## src/rtl/mp_adder_seq.sv

```systemverilog
// Multi-precision add/subtract sequencer: one W-bit chunk per cycle through a shared prefix carry chain.
// Optional signed-overflow output is enabled by defining MP_ADDER_SEQ_OVF_EN.

module carry_chain_hybrid #(
   parameter int W = 32
) (
   input  logic [W-1:0] g,
   input  logic [W-1:0] p,
   input  logic         cin,
   output logic [W:0]   c
);

   logic [W-1:0] gv;
   logic [W-1:0] pv;

   // In-place prefix tree; walking i downward keeps each level reading the previous level's values
   always_comb begin
      gv = g;
      pv = p;
      for (int d = 1; d < W; d = d * 2) begin
         for (int i = W - 1; i >= d; i--) begin
            gv[i] = gv[i] | (pv[i] & gv[i-d]);
            pv[i] = pv[i] & pv[i-d];
         end
      end
      c = {gv, cin};
   end

endmodule

module mp_adder_seq #(
   parameter int W = 32,
   parameter int N = 4
) (
   input  logic           clk,
   input  logic           rst,
   input  logic           in_vld,
   output logic           in_rdy,
   input  logic [N*W-1:0] in_a,
   input  logic [N*W-1:0] in_b,
   input  logic           in_sub,
   output logic           out_vld,
   input  logic           out_rdy,
   output logic [N*W-1:0] out_sum,
   output logic           out_co,
   output logic           busy
`ifdef MP_ADDER_SEQ_OVF_EN
   ,
   output logic           out_ovf
`endif
);

   localparam int CW = (N > 1) ? $clog2(N) : 1;
   localparam logic [CW-1:0] LAST = CW'(N - 1);

   typedef enum logic [1:0] {IDLE, RUN, DONE} state_t;

   state_t state, state_next;

   logic [N*W-1:0] a_reg;
   logic [N*W-1:0] b_reg;
   logic [CW-1:0]  cnt;
   logic           carry;

   logic [W-1:0]   a_k, b_k, p_k, g_k, sum_k;
   logic [W:0]     c_k;

   always_ff @(posedge clk or posedge rst) begin
      if (rst) state <= IDLE;
      else     state <= state_next;
   end

   always_comb begin
      state_next = state;
      in_rdy     = 1'b0;
      out_vld    = 1'b0;
      busy       = 1'b1;
      case (state)
         IDLE: begin
            in_rdy = 1'b1;
            busy   = 1'b0;
            if (in_vld) state_next = RUN;
         end
         RUN: begin
            if (cnt == LAST) state_next = DONE;
         end
         DONE: begin
            out_vld = 1'b1;
            if (out_rdy) state_next = IDLE;
         end
         default: state_next = IDLE;
      endcase
   end

   // Carry-in is folded into bit 0's generate so the chain needs no separate carry input path
   always_comb begin
      a_k    = a_reg[cnt*W +: W];
      b_k    = b_reg[cnt*W +: W];
      p_k    = a_k ^ b_k;
      g_k    = a_k & b_k;
      g_k[0] = g_k[0] | (p_k[0] & carry);
      sum_k  = p_k ^ c_k[W-1:0];
   end

   carry_chain_hybrid #(.W(W)) u_chain (
      .g   (g_k),
      .p   (p_k),
      .cin (carry),
      .c   (c_k)
   );

   // Subtraction stores ~B with carry-in 1, so the chain only ever adds
   always_ff @(posedge clk or posedge rst) begin
      if (rst) begin
         a_reg   <= '0;
         b_reg   <= '0;
         cnt     <= '0;
         carry   <= 1'b0;
         out_sum <= '0;
         out_co  <= 1'b0;
`ifdef MP_ADDER_SEQ_OVF_EN
         out_ovf <= 1'b0;
`endif
      end else begin
         case (state)
            IDLE: begin
               if (in_vld) begin
                  a_reg <= in_a;
                  b_reg <= in_sub ? ~in_b : in_b;
                  carry <= in_sub;
                  cnt   <= '0;
               end
            end
            RUN: begin
               out_sum[cnt*W +: W] <= sum_k;
               carry               <= c_k[W];
               if (cnt == LAST) begin
                  out_co <= c_k[W];
`ifdef MP_ADDER_SEQ_OVF_EN
                  out_ovf <= c_k[W] ^ c_k[W-1];
`endif
               end else begin
                  cnt <= cnt + 1'b1;
               end
            end
            default: ;
         endcase
      end
   end

endmodule

```

## config.mk

```make
export PLATFORM = asap7
export DESIGN_NAME = mp_adder_seq
export DESIGN_NICKNAME = d
export VERILOG_FILES = /design/src/rtl/mp_adder_seq.sv
export SDC_FILE = /design/constraint.sdc
export NUM_CORES = 1
export LEC_CHECK = 0
export BUFFER_PORTS_ARGS = -buffer_cell BUFx2_ASAP7_75t_R
export CORE_MARGIN = 1
export CORE_UTILIZATION = 39
export CORNER = TC
export CTS_BUF_LIST = BUFx4_ASAP7_75t_R BUFx8_ASAP7_75t_R
export DETAILED_ROUTE_END_ITERATION = 8
export HOLD_SLACK_MARGIN = 10.0
export PLACE_DENSITY = 0.72
export RECOVER_POWER = 50
export SLEW_MARGIN = 20
export SYNTH_ARGS = -nofsm -noshare
export SYNTH_HDL_FRONTEND = slang
export SYNTH_HIERARCHICAL = 1
export SYNTH_MINIMUM_KEEP_SIZE = 0
export SYNTH_SLANG_ARGS = --single-unit
```

## constraint.sdc

```tcl
# times in ps, capacitances in fF
create_clock -name clk -period 1560 [get_ports clk]
set_input_delay 156 -clock clk [delete_from_list [all_inputs] [get_ports clk]]
set_output_delay 156 -clock clk [all_outputs]
set_load 0.5 [all_outputs]
```

==> impl_results.md, run 1 <==
* First-pass GRT wire length at 14430 µm
* Clock Tree Buf Depth at 3
* Syn Area/Cell at 0.1506 µm²
* Die H at 32.72 µm
* Fmax at around 1200 MHz
* Clock-pin transition on the worst setup and hold timing paths at 15 ps
* Crit path time final at 850.3 ps
* Core area at around 940 µm²
* Post-DRT Antenna Nets at 0
* Hold Path Sink: b_reg[101]
* Hold Path Depth at 1
* CTS Buf Count at 49
* Vias per std cell at ~7.9
* Worst Setup Start Kind: register
* DR vias at 27060
* Sink Count at 390
* Final Hold Fails at 0
* Worst slew pin tran at between 500 and 600 ps
* IO Port Bufs at 392
* Critical path endpoint category: register
* Antenna fix cells at 0
* Worst Path Required at 1623 ps
* CTS H-tree depth at 2
* Post-CTS Setup Repair Bufs at 0
* Max-slew violation count at about 420
* Arrival @ worst endpoint at 913 ps
* Violation count after the first detailed-route iteration at 852
* R2r worst-path depth at 14
* Slew margin rel. at -70.68%
* Number of max-cap violations at 2
* Most common cell after layout, fill and taps aside: BUFx2
* Worst clock skew at 8.454 ps
* Detail Placement HPWL at 7443 µm
* Row count at 113
* Final period util at 54.51%
* Post-CTS Resized at 0
* RSZ-0062 raised after global routing: false
* Average wire per standard cell at roughly 3.0 µm
* Tot GR Track Use at 10.93%
* Fraction of final layout cells with drive strength greater than 1 at 41.61%
* M2 WL at 4114 µm
* Die area at 1071 µm²
* Post-Route WL at between 10000 and 15000 µm
* Hold path startpoint: b_reg[101]
* Clk Latency, worst-skew pair at 92 ps
* Worst-path maximum fanout at 50
* Initial cell density of the core at 39.34%
* DRC at 0
* Hold WC Path Type: register to register
* Largest net degree at the start of global routing at 186
* Status: complete, but fails checks
* M4 WL at 1358 µm
* Syn Inst Count at 2444
* Failing checks: capacitance limit, slew limit
* CTS tree: built
* R2r endpoint: out_sum[54]
* Setup TNS at 0 ps
* 1st-pass router iterations at 4
* Nets@finish at 3362
* Number of global-route vias before repair at around 23000
* Area grow syn2layout at 14.24%
* YS warnings at 33
* Horiz. Die Dim at 32.72 µm
* Root Driver: BUFx8
* Crit path kind: register to register
* Setup violators final at 0
* Post-Syn Area at 368.1 µm²
* Hold_buf cts at 0
* Grt total ovfl at 0
* M3 Routed Length at 4244 µm
* I/O Pins at 393
* Worst R2R Setup Slack at 710 ps
* Commonest cells after routing, fill and taps aside: 401 x BUFx2, 390 x DFFASRHQNx1, 390 x TIEHIx1, 230 x INVx1, 229 x OA21x2
* Routability cong. at around 0.64
* RR Startpoint: cnt[1]
-- layout make-up --
type | instances | area, µm²
Tie cell | 390 | 17.06
Tap cell | 283 | 8.252
Clock inverter | 9 | 0.5540
Sequential cell | 390 | 147.8
Inverter | 232 | 10.21
Clock buffer | 70 | 11.45
Timing Repair Buffer | 424 | 32.47
Fill cell | 4574 | 515.2
Multi-Input combinational cell | 1614 | 192.7
-- worst max-delay path by stage --
stage,startpoint,end,depth (start not counted)
after floorplan,rst,a_reg[0],1
after global placement,cnt[0],out_sum[63],16
after detailed placement,cnt[0],out_sum[63],16
after CTS,cnt[0],out_sum[63],16
after global routing,cnt[1],out_sum[86],14
final,cnt[1],out_sum[54],14
-- worst max-delay path, stage by stage, from the launching register on --
cell and delay, ps:
DFFASRHQNx1 137, INVx3 65, BUFx3 64, OA211x2 80
OA211x2 45, NOR2x2 23, INVx1 29, AO21x1 29
AO21x1 23, AO21x1 53, AO21x1 69, AO21x2 57
AO21x1 48, OA211x2 55, AOI221x1 15
-- routing by layer --
| layer | up-vias | GRT usage, % | share of wire (%) |
|---|---|---|---|
| M7 | - | 0 | 0 |
| M6 | 0 | 0 | 0 |
| M5 | 0 | 2.581 | 3.7 |
| M4 | 330 | 3.974 | 13 |
| M3 | 2109 | 18.65 | 42 |
| M2 | 15170 | 29.13 | 41 |
| M1 | 9447 | - | - |
-- per-stage QoR --
step	instances	area (µm²)	utilization [%]	setup WS (ps)	hold slack, ps
after CTS	3406	419.6	44.83	676.3	60.44
after floorplan	2833	385.1	-	318.7	55.36
after global routing	3412	420.6	44.94	683.8	61.44
after global placement	3324	407.1	43.50	688.4	60.08
final	3412	420.6	44.94	709.7	59.80
after detailed placement	3327	407.6	43.55	684.4	60.73
Power of run 1 is not shown: default switching activity piles up to over one toggle a cycle in this logic, so the estimate is an artifact.
==> run 2, diff against run 1 <==
ABC_AREA = 1   (was default)
PLACE_DENSITY = 0.71   (was 0.72)
clock period = 860 ps   (was 1560 ps; I/O delays follow)
==> run 2 against run 1 <==
  * The flow still finishes with violations (capacitance limit, slew limit)
  * Core utilization up 0.59 points
  * Flip-flop and latch count did not move
  * Clock skew decreased by 0.63 ps
  * Routed wire length fell by 1.9%
==> impl_results.md, run 2 <==
* Status: complete, but fails checks (unchanged)
* Failing checks: capacitance limit, slew limit (unchanged)
* Crit path kind: input pin to async pin (was register to register)
* Slew margin rel. at -175.3% (was -70.68%)
* GR Layer Usage M2 at 23.35% (was 29.13%)
* First-pass GRT wire length at 14780 µm (was 14430 µm)
* Detail Placement HPWL at 7638 µm (was 7443 µm)
* Max-slew violation count at 98 (was 421)
* Fraction of final layout cells with drive strength greater than 1 at 22.69% (was 41.61%)
* Final period util at between 70 and 80%
* Commonest cells after routing, fill and taps aside: 667 x NOR2x1, 506 x BUFx2, 460 x INVx1, 396 x NAND2x1 (was 401 x BUFx2, 390 x DFFASRHQNx1, 390 x TIEHIx1, 230 x INVx1, 229 x OA21x2)
* Fmax at approximately 1500 MHz
* RSZ-0062 raised after global routing: false (unchanged)
* Core area at 1038 µm² (was 935.8 µm²)
* Cell area after placement at 448.2 µm² (was 407.6 µm²)
* Hold WC Path Type: input pin to register (was register to register)
* DR vias at 28630 (was 27060)
* Critical path endpoint category: async pin (was register)
* Final Hold Fails at 0 (unchanged)
* Worst Setup Start Kind: input pin (was register)
* M3 Usage GRT at 19.53% (was 18.65%)
* R2r worst-path depth at 17 (was 14)
* Sink Count at 390 (unchanged)
* RR Startpoint: cnt[1] (unchanged)
* Post-Syn Area at 408.1 µm² (was 368.1 µm²)
* Post-Route WL at 9891 µm (was 10090 µm)
* CTS tree: built (unchanged)
* CTS Buf Count at 50 (was 49)
* Area grow syn2layout at 15.76% (was 14.24%)
* Setup TNS at 0 ps (unchanged)
* DP Worst Slack at 256.6 ps (was 684.4 ps)
* CP startpoint: rst (was cnt[1])
* Syn Area/Cell at 0.1271 µm² (was 0.1506 µm²)
* Tot GR Track Use at 9.953% (was 10.93%)
* Syn Inst Count at 3211 (was 2444)
* Largest net degree at the start of global routing at 115 (was 186)
* Final Util at 45.53% (was 44.94%)
* Most used cell, CP: BUFx2 (was AO21x1)
* Arrival @ worst endpoint at 783 ps (was 913 ps)
* Die area at 1180 µm² (was 1071 µm²)
* 1st-pass router iterations at 4 (unchanged)
* Nets@finish at 4278 (was 3362)
* DRC at 0 (unchanged)
* Initial cell density of the core at 39.33% (was 39.34%)
* Horiz. Die Dim at 34.35 µm (was 32.72 µm)
* Clock-pin transition on the worst setup and hold timing paths at 15 ps (about the same)
* Worst slew pin tran at 880.9 ps (was 546.2 ps)
* Violation count after the first detailed-route iteration at 681 (was 852)
* Most common cell after layout, fill and taps aside: NOR2x1 (was BUFx2)
* Die H at 34.35 µm (was 32.72 µm)
* Post-CTS Setup Repair Bufs at 0 (unchanged)
* Number of global-route vias before repair at 25730 (was 22870)
* I/O Pins at 393 (unchanged)
* Average wire per standard cell at 2.274 µm (was 2.956 µm)
* Root Driver: BUFx8 (unchanged)
* Number of max-cap violations at 1 (was 2)
* Crit path time final at between 600 and 700 ps
* M4 WL at 1109 µm (was 1358 µm)
* M4 Use GR at 3.415% (was 3.974%)
* Clk Latency, worst-skew pair at 92 ps (about the same)
* YS warnings at 33 (unchanged)
* Post-DRT Antenna Nets at 0 (unchanged)
* CP max stage cell: INVx1 (was DFFASRHQNx1)
* Setup violators final at 0 (unchanged)
* Setup ws final at 183.5 ps (was 709.7 ps)
* Antenna fix cells at 0 (unchanged)
* CP Cell Sequence: BUFx2 > INVx1 > BUFx2 > BUFx2 > BUFx24 (was INVx3 > BUFx3 > OA211x2 > OA211x2 > NOR2x2 > INVx1 > AO21x1 > AO21x1 > AO21x1 > AO21x1 > AO21x2 > AO21x1 > OA211x2 > AOI221x1)
* Clock Tree Buf Depth at 3 (unchanged)
* Grt total ovfl at 0 (unchanged)
* Max stage delay on crit path at 337 ps (was 137 ps)
* Hold path startpoint: in_a[39] (was b_reg[101])
* CTS H-tree depth at 2 (unchanged)
* M3 Routed Length at 4724 µm (was 4244 µm)
* Vias per std cell at 6.582 (was 7.931)
* Design Area, Final at 472.4 µm² (was 420.6 µm²)
* M2 WL at 3679 µm (was 4114 µm)
* GRT busiest layer: M2 (unchanged)
* Worst clock skew at 7.819 ps (was 8.454 ps)
* Worst R2R Setup Slack at 209 ps (was 710 ps)
* Routability cong. at 0.5931 (was 0.6356)
* R2r endpoint: out_sum[122] (was out_sum[54])
* Worst Path Required at 967 ps (was 1623 ps)
* Row count at 119 (was 113)
* IO Port Bufs at 392 (unchanged)
* Worst-path maximum fanout at 97 (was 50)
* CP Capture Point: b_reg[56] (was out_sum[54])
[run 2: final cells by class]
| type | count | area (µm²) |
|---|---|---|
| fill | 5270 | 565.2 |
| multi-input combinational | 2152 | 220.1 |
| sequential | 390 | 147.8 |
| timing repair buffer | 537 | 43.40 |
| inverter | 496 | 22.34 |
| tie | 390 | 17.06 |
| clock buffer | 75 | 12.17 |
| tap | 298 | 8.690 |
| clock inverter | 11 | 0.7436 |
[run 2: per-stage QoR]
stage / cells / hold WS (ps)
after floorplan: 3600 / 68.71
after global placement: 4144 / 69.65
after detailed placement: 4144 / 69.99
after CTS: 4321 / 10.03
after global routing: 4349 / 8.716
final: 4349 / 17.39
[run 2: how the worst min path moves through the flow]
stage | to | slack [ps] | cells past startpoint
after detailed placement | out_sum[90] | 70 | 3
final | a_reg[39] | 17 | 2
after CTS | a_reg[13] | 10 | 2
after global routing | a_reg[39] | 9 | 2
after global placement | out_sum[103] | 70 | 3
after floorplan | out_sum[0] | 69 | 3
[run 2: layer usage]
layer / part of all wire, % / vias up
M2: 37 / 15690
M5: 3.8 / 4
M3: 48 / 1614
M6: 0.010 / 0
M7: 0 / -
M4: 11 / 268
M1: - / 11050
[run 2: worst max-delay path, delay by kind of cell]
family,cells,cell delay (ps)
buffers and inverters,5,627
[run 2: what timing repair did]
item / CTS / global route
hold endpoints to repair: 91 / 19
endpoints found under the setup margin: 0 / 0
hold buffers: 91 / 19
resized for setup: 0 / 0
Power of run 2 is left out for the same reason.
==> run 3, diff against run 2 <==
ABC_AREA = 0   (was 1)
PLACE_DENSITY = 0.72   (was 0.71)
clock period = 630 ps   (was 860 ps; I/O delays follow)
==> run 3 against run 2 <==
  * Highest routed layer is now M5
  * Worst hold slack worse by 0.88 ps
  * Register-to-register slack lost 210 ps
  * First-iteration DRC count is 35% higher
  * Die area is 9.2% lower
  * Sequential share of layout area grew 2.0 points
  * The flow finishes with violations (slew limit, setup timing)
  * Worst setup slack lost 190 ps
  * Core utilization grew 2.0 points
  * Critical path depth is 8 higher
==> impl_results.md, run 3 (synthesis gave the netlist of run 1 again) <==
* Max stage delay on crit path at 87 ps (was 337 ps)
* Violation count after the first detailed-route iteration at 916 (was 681)
* Hold path startpoint: in_a[3] (was in_a[39])
* Tot GR Track Use at 11.11% (was 9.953%)
* Die H at 32.72 µm (was 34.35 µm)
* Total Power at 6.092 mW
* Area grow syn2layout at 20.76% (was 15.76%)
* CTS tree: built (unchanged)
* CP startpoint: cnt[1] (was rst)
* Most used cell, CP: OA211x2 (was BUFx2)
* Setup ws final at -4.712 ps (was 183.5 ps)
* Final Hold Fails at 0 (unchanged)
* M2 WL at 4090 µm (was 3679 µm)
* Vias per std cell at 7.676 (was 6.582)
* Leakage at about 300 nW
* Crit path kind: register to register (was input pin to async pin)
* Commonest cells after routing, fill and taps aside: 636 x BUFx2, 390 x DFFASRHQNx1, 390 x TIEHIx1, 229 x OA21x2 (was 667 x NOR2x1, 506 x BUFx2, 460 x INVx1, 396 x NAND2x1)
* M3 Routed Length at 4511 µm (was 4724 µm)
* IO Port Bufs at 392 (unchanged)
* Most common cell after layout, fill and taps aside: BUFx2 (was NOR2x1)
* Post-Route WL at 10370 µm (was 9891 µm)
* Worst Path Required at 696 ps (was 967 ps)
* CP Cell Sequence: BUFx10 > OA211x2 > OA211x2 > NOR2x2 > INVx1 > AND3x1 > AO221x1 > AO21x1 > AO21x2 > AO21x2 > AO221x2 > OA211x2 > AOI221x1 (was BUFx2 > INVx1 > BUFx2 > BUFx2 > BUFx24)
* Status: complete, but fails checks (unchanged)
* Worst R2R Setup Slack at -5 ps (was 209 ps)
* Final period util at 100.7%
* I/O Pins at 393 (unchanged)
* DRC at 0 (unchanged)
* Nets@finish at 3645 (was 4278)
* Post-DRT Antenna Nets at 0 (unchanged)
* Root Driver: BUFx8 (unchanged)
* Sink Count at 390 (unchanged)
* Number of max-cap violations at 0 (was 1)
* First-pass GRT wire length at 14820 µm (was 14780 µm)
* Initial cell density of the core at 39.34% (was 39.33%)
* Max-slew violation count at 83 (was 98)
* R2r worst-path depth at 13 (was 17)
* CP max stage cell: OA211x2 (was INVx1)
* DP Worst Slack at 8.088 ps (was 256.6 ps)
* Hold Path Sink: a_reg[3] (was a_reg[39])
* Routability cong. at 0.5906 (was 0.5931)
* Worst-path maximum fanout at 69 (was 97)
* Crit path time final at 634.7 ps
* Fraction of final layout cells with drive strength greater than 1 at 46.80% (was 22.69%)
* Setup violators final at 11 (was 0)
* M4 WL at 1391 µm (was 1109 µm)
* Slew margin rel. at -6.386% (was -175.3%)
* Number of global-route vias before repair at 24440 (was 25730)
* Worst clock skew at 7.119 ps (was 7.819 ps)
* Fmax at 1576 MHz
* Grt total ovfl at 0 (unchanged)
* Largest net degree at the start of global routing at 148 (was 115)
* Arrival @ worst endpoint at 701 ps (was 783 ps)
* Clk Latency, worst-skew pair at 90 ps (was 92 ps)
* Hold WC Path Type: input pin to register (unchanged)
* Pwr per Cell Area at approximately 14000 nW/µm²
* DR vias at 28450 (was 28630)
* 1st-pass router iterations at 5 (was 4)
* Critical path endpoint category: register (was async pin)
* Clock-pin transition on the worst setup and hold timing paths at 15 ps (about the same)
* Clock Tree Buf Depth at 3 (unchanged)
* CTS H-tree depth at 2 (unchanged)
* CTS Buf Count at 49 (was 50)
* Row count at 113 (was 119)
* Die area at 1071 µm² (was 1180 µm²)
* R2r endpoint: out_sum[61] (was out_sum[122])
* Core area at 935.8 µm² (was 1038 µm²)
* Worst slew pin tran at 340.4 ps (was 880.9 ps)
* Horiz. Die Dim at 32.72 µm (was 34.35 µm)
* Peak VDD IR at approximately 4.4 mV
* Antenna fix cells at 0 (unchanged)
* Worst Setup Start Kind: register (was input pin)
* Detail Placement HPWL at 7492 µm (was 7638 µm)
* Hold Path Depth at 3 (was 2)
* Minimum hold slack at 16.51 ps (was 17.39 ps)
* RR Startpoint: cnt[1] (unchanged)
* Average wire per standard cell at 2.798 µm (was 2.274 µm)
* Failing checks: slew limit, setup timing (was capacitance limit, slew limit)
run 3: cell types whose count changed in the layout (fill, tap and decap cells not counted), sizes merged, moves of 170 or more:
cell | previous run | this run
NOR2 | 772 | 159
OA211 | 0 | 226
NAND2 | 400 | 230
AOI21 | 375 | 66
OAI21 | 176 | 0
INV | 507 | 245
OA21 | 2 | 229
BUF | 612 | 784
run 3: power breakdown:
part           switching (mW)  leakage, nW  total [mW]  internal [mW]
registers               0.295         73.9        1.61           1.31
clock network           0.281         17.9       0.671          0.389
logic                    2.19          207        3.81           1.62
total                    2.77          298        6.09           3.32
run 3: metal layers:
layer  part of all wire [%]  GRT usage, %  vias up
M3                       44         19.78     2360
M6                        0             0        0
M4                       13         3.696      354
M5                      3.6         2.581        0
M1                        -             -    10020
M2                       39         28.96    15710
M7                        0             0        -
run 3: worst max-delay path: cells and delay by family (launching register included):
| family | cells | cell delay (ps) |
|---|---|---|
| flip-flops | 1 | 65 |
| buffers and inverters | 2 | 57 |
| AO/OA/AOI/OAI | 9 | 394 |
| AND/OR/NAND/NOR | 2 | 43 |
run 3: area by class of cell:
cell class	count	area (µm²)
flip-flops and latches	390	147.8
clock buffers	77	12.67
fillers	4475	491.2
clock inverters	13	0.8748
tie cells	390	17.06
inverters	232	10.22
well taps	283	8.252
repair buffers	707	54.79
multi-input cells	1614	192.9
run 3: worst max-delay path by stage:
stage	cells past startpoint	endpoint	slack, ps
2_1_floorplan	1	a_reg[0]	32
3_3_place_gp	15	out_sum[63]	12
3_5_place_dp	15	out_sum[63]	8
4_1_cts	15	out_sum[95]	0.03
5_1_grt	15	out_sum[125]	-3
6_report	13	out_sum[61]	-5
run 3: repair_timing:
| action | 4_1_cts | 5_1_grt |
|---|---|---|
| hold endpoints to repair | 141 | 37 |
| resized for setup | 0 | 13 |
| setup buffers | 0 | 12 |
| hold buffers | 212 | 26 |
| endpoints found under the setup margin | 0 | 24 |
run 3: metrics by stage:
| step | util [%] | std cells | cell area, µm² | TNS [ps] |
|---|---|---|---|---|
| after floorplan | - | 2833 | 385.2 | 0 |
| after global placement | 43.96 | 3358 | 411.4 | 0 |
| after CTS | 47.06 | 3660 | 440.4 | 0 |
| final | 47.51 | 3706 | 444.6 | -22.92 |
| after global routing | 47.51 | 3706 | 444.6 | -9.222 |
| after detailed placement | 43.96 | 3358 | 411.4 | 0 |
Note: power is estimated with default switching activity, not from simulation.
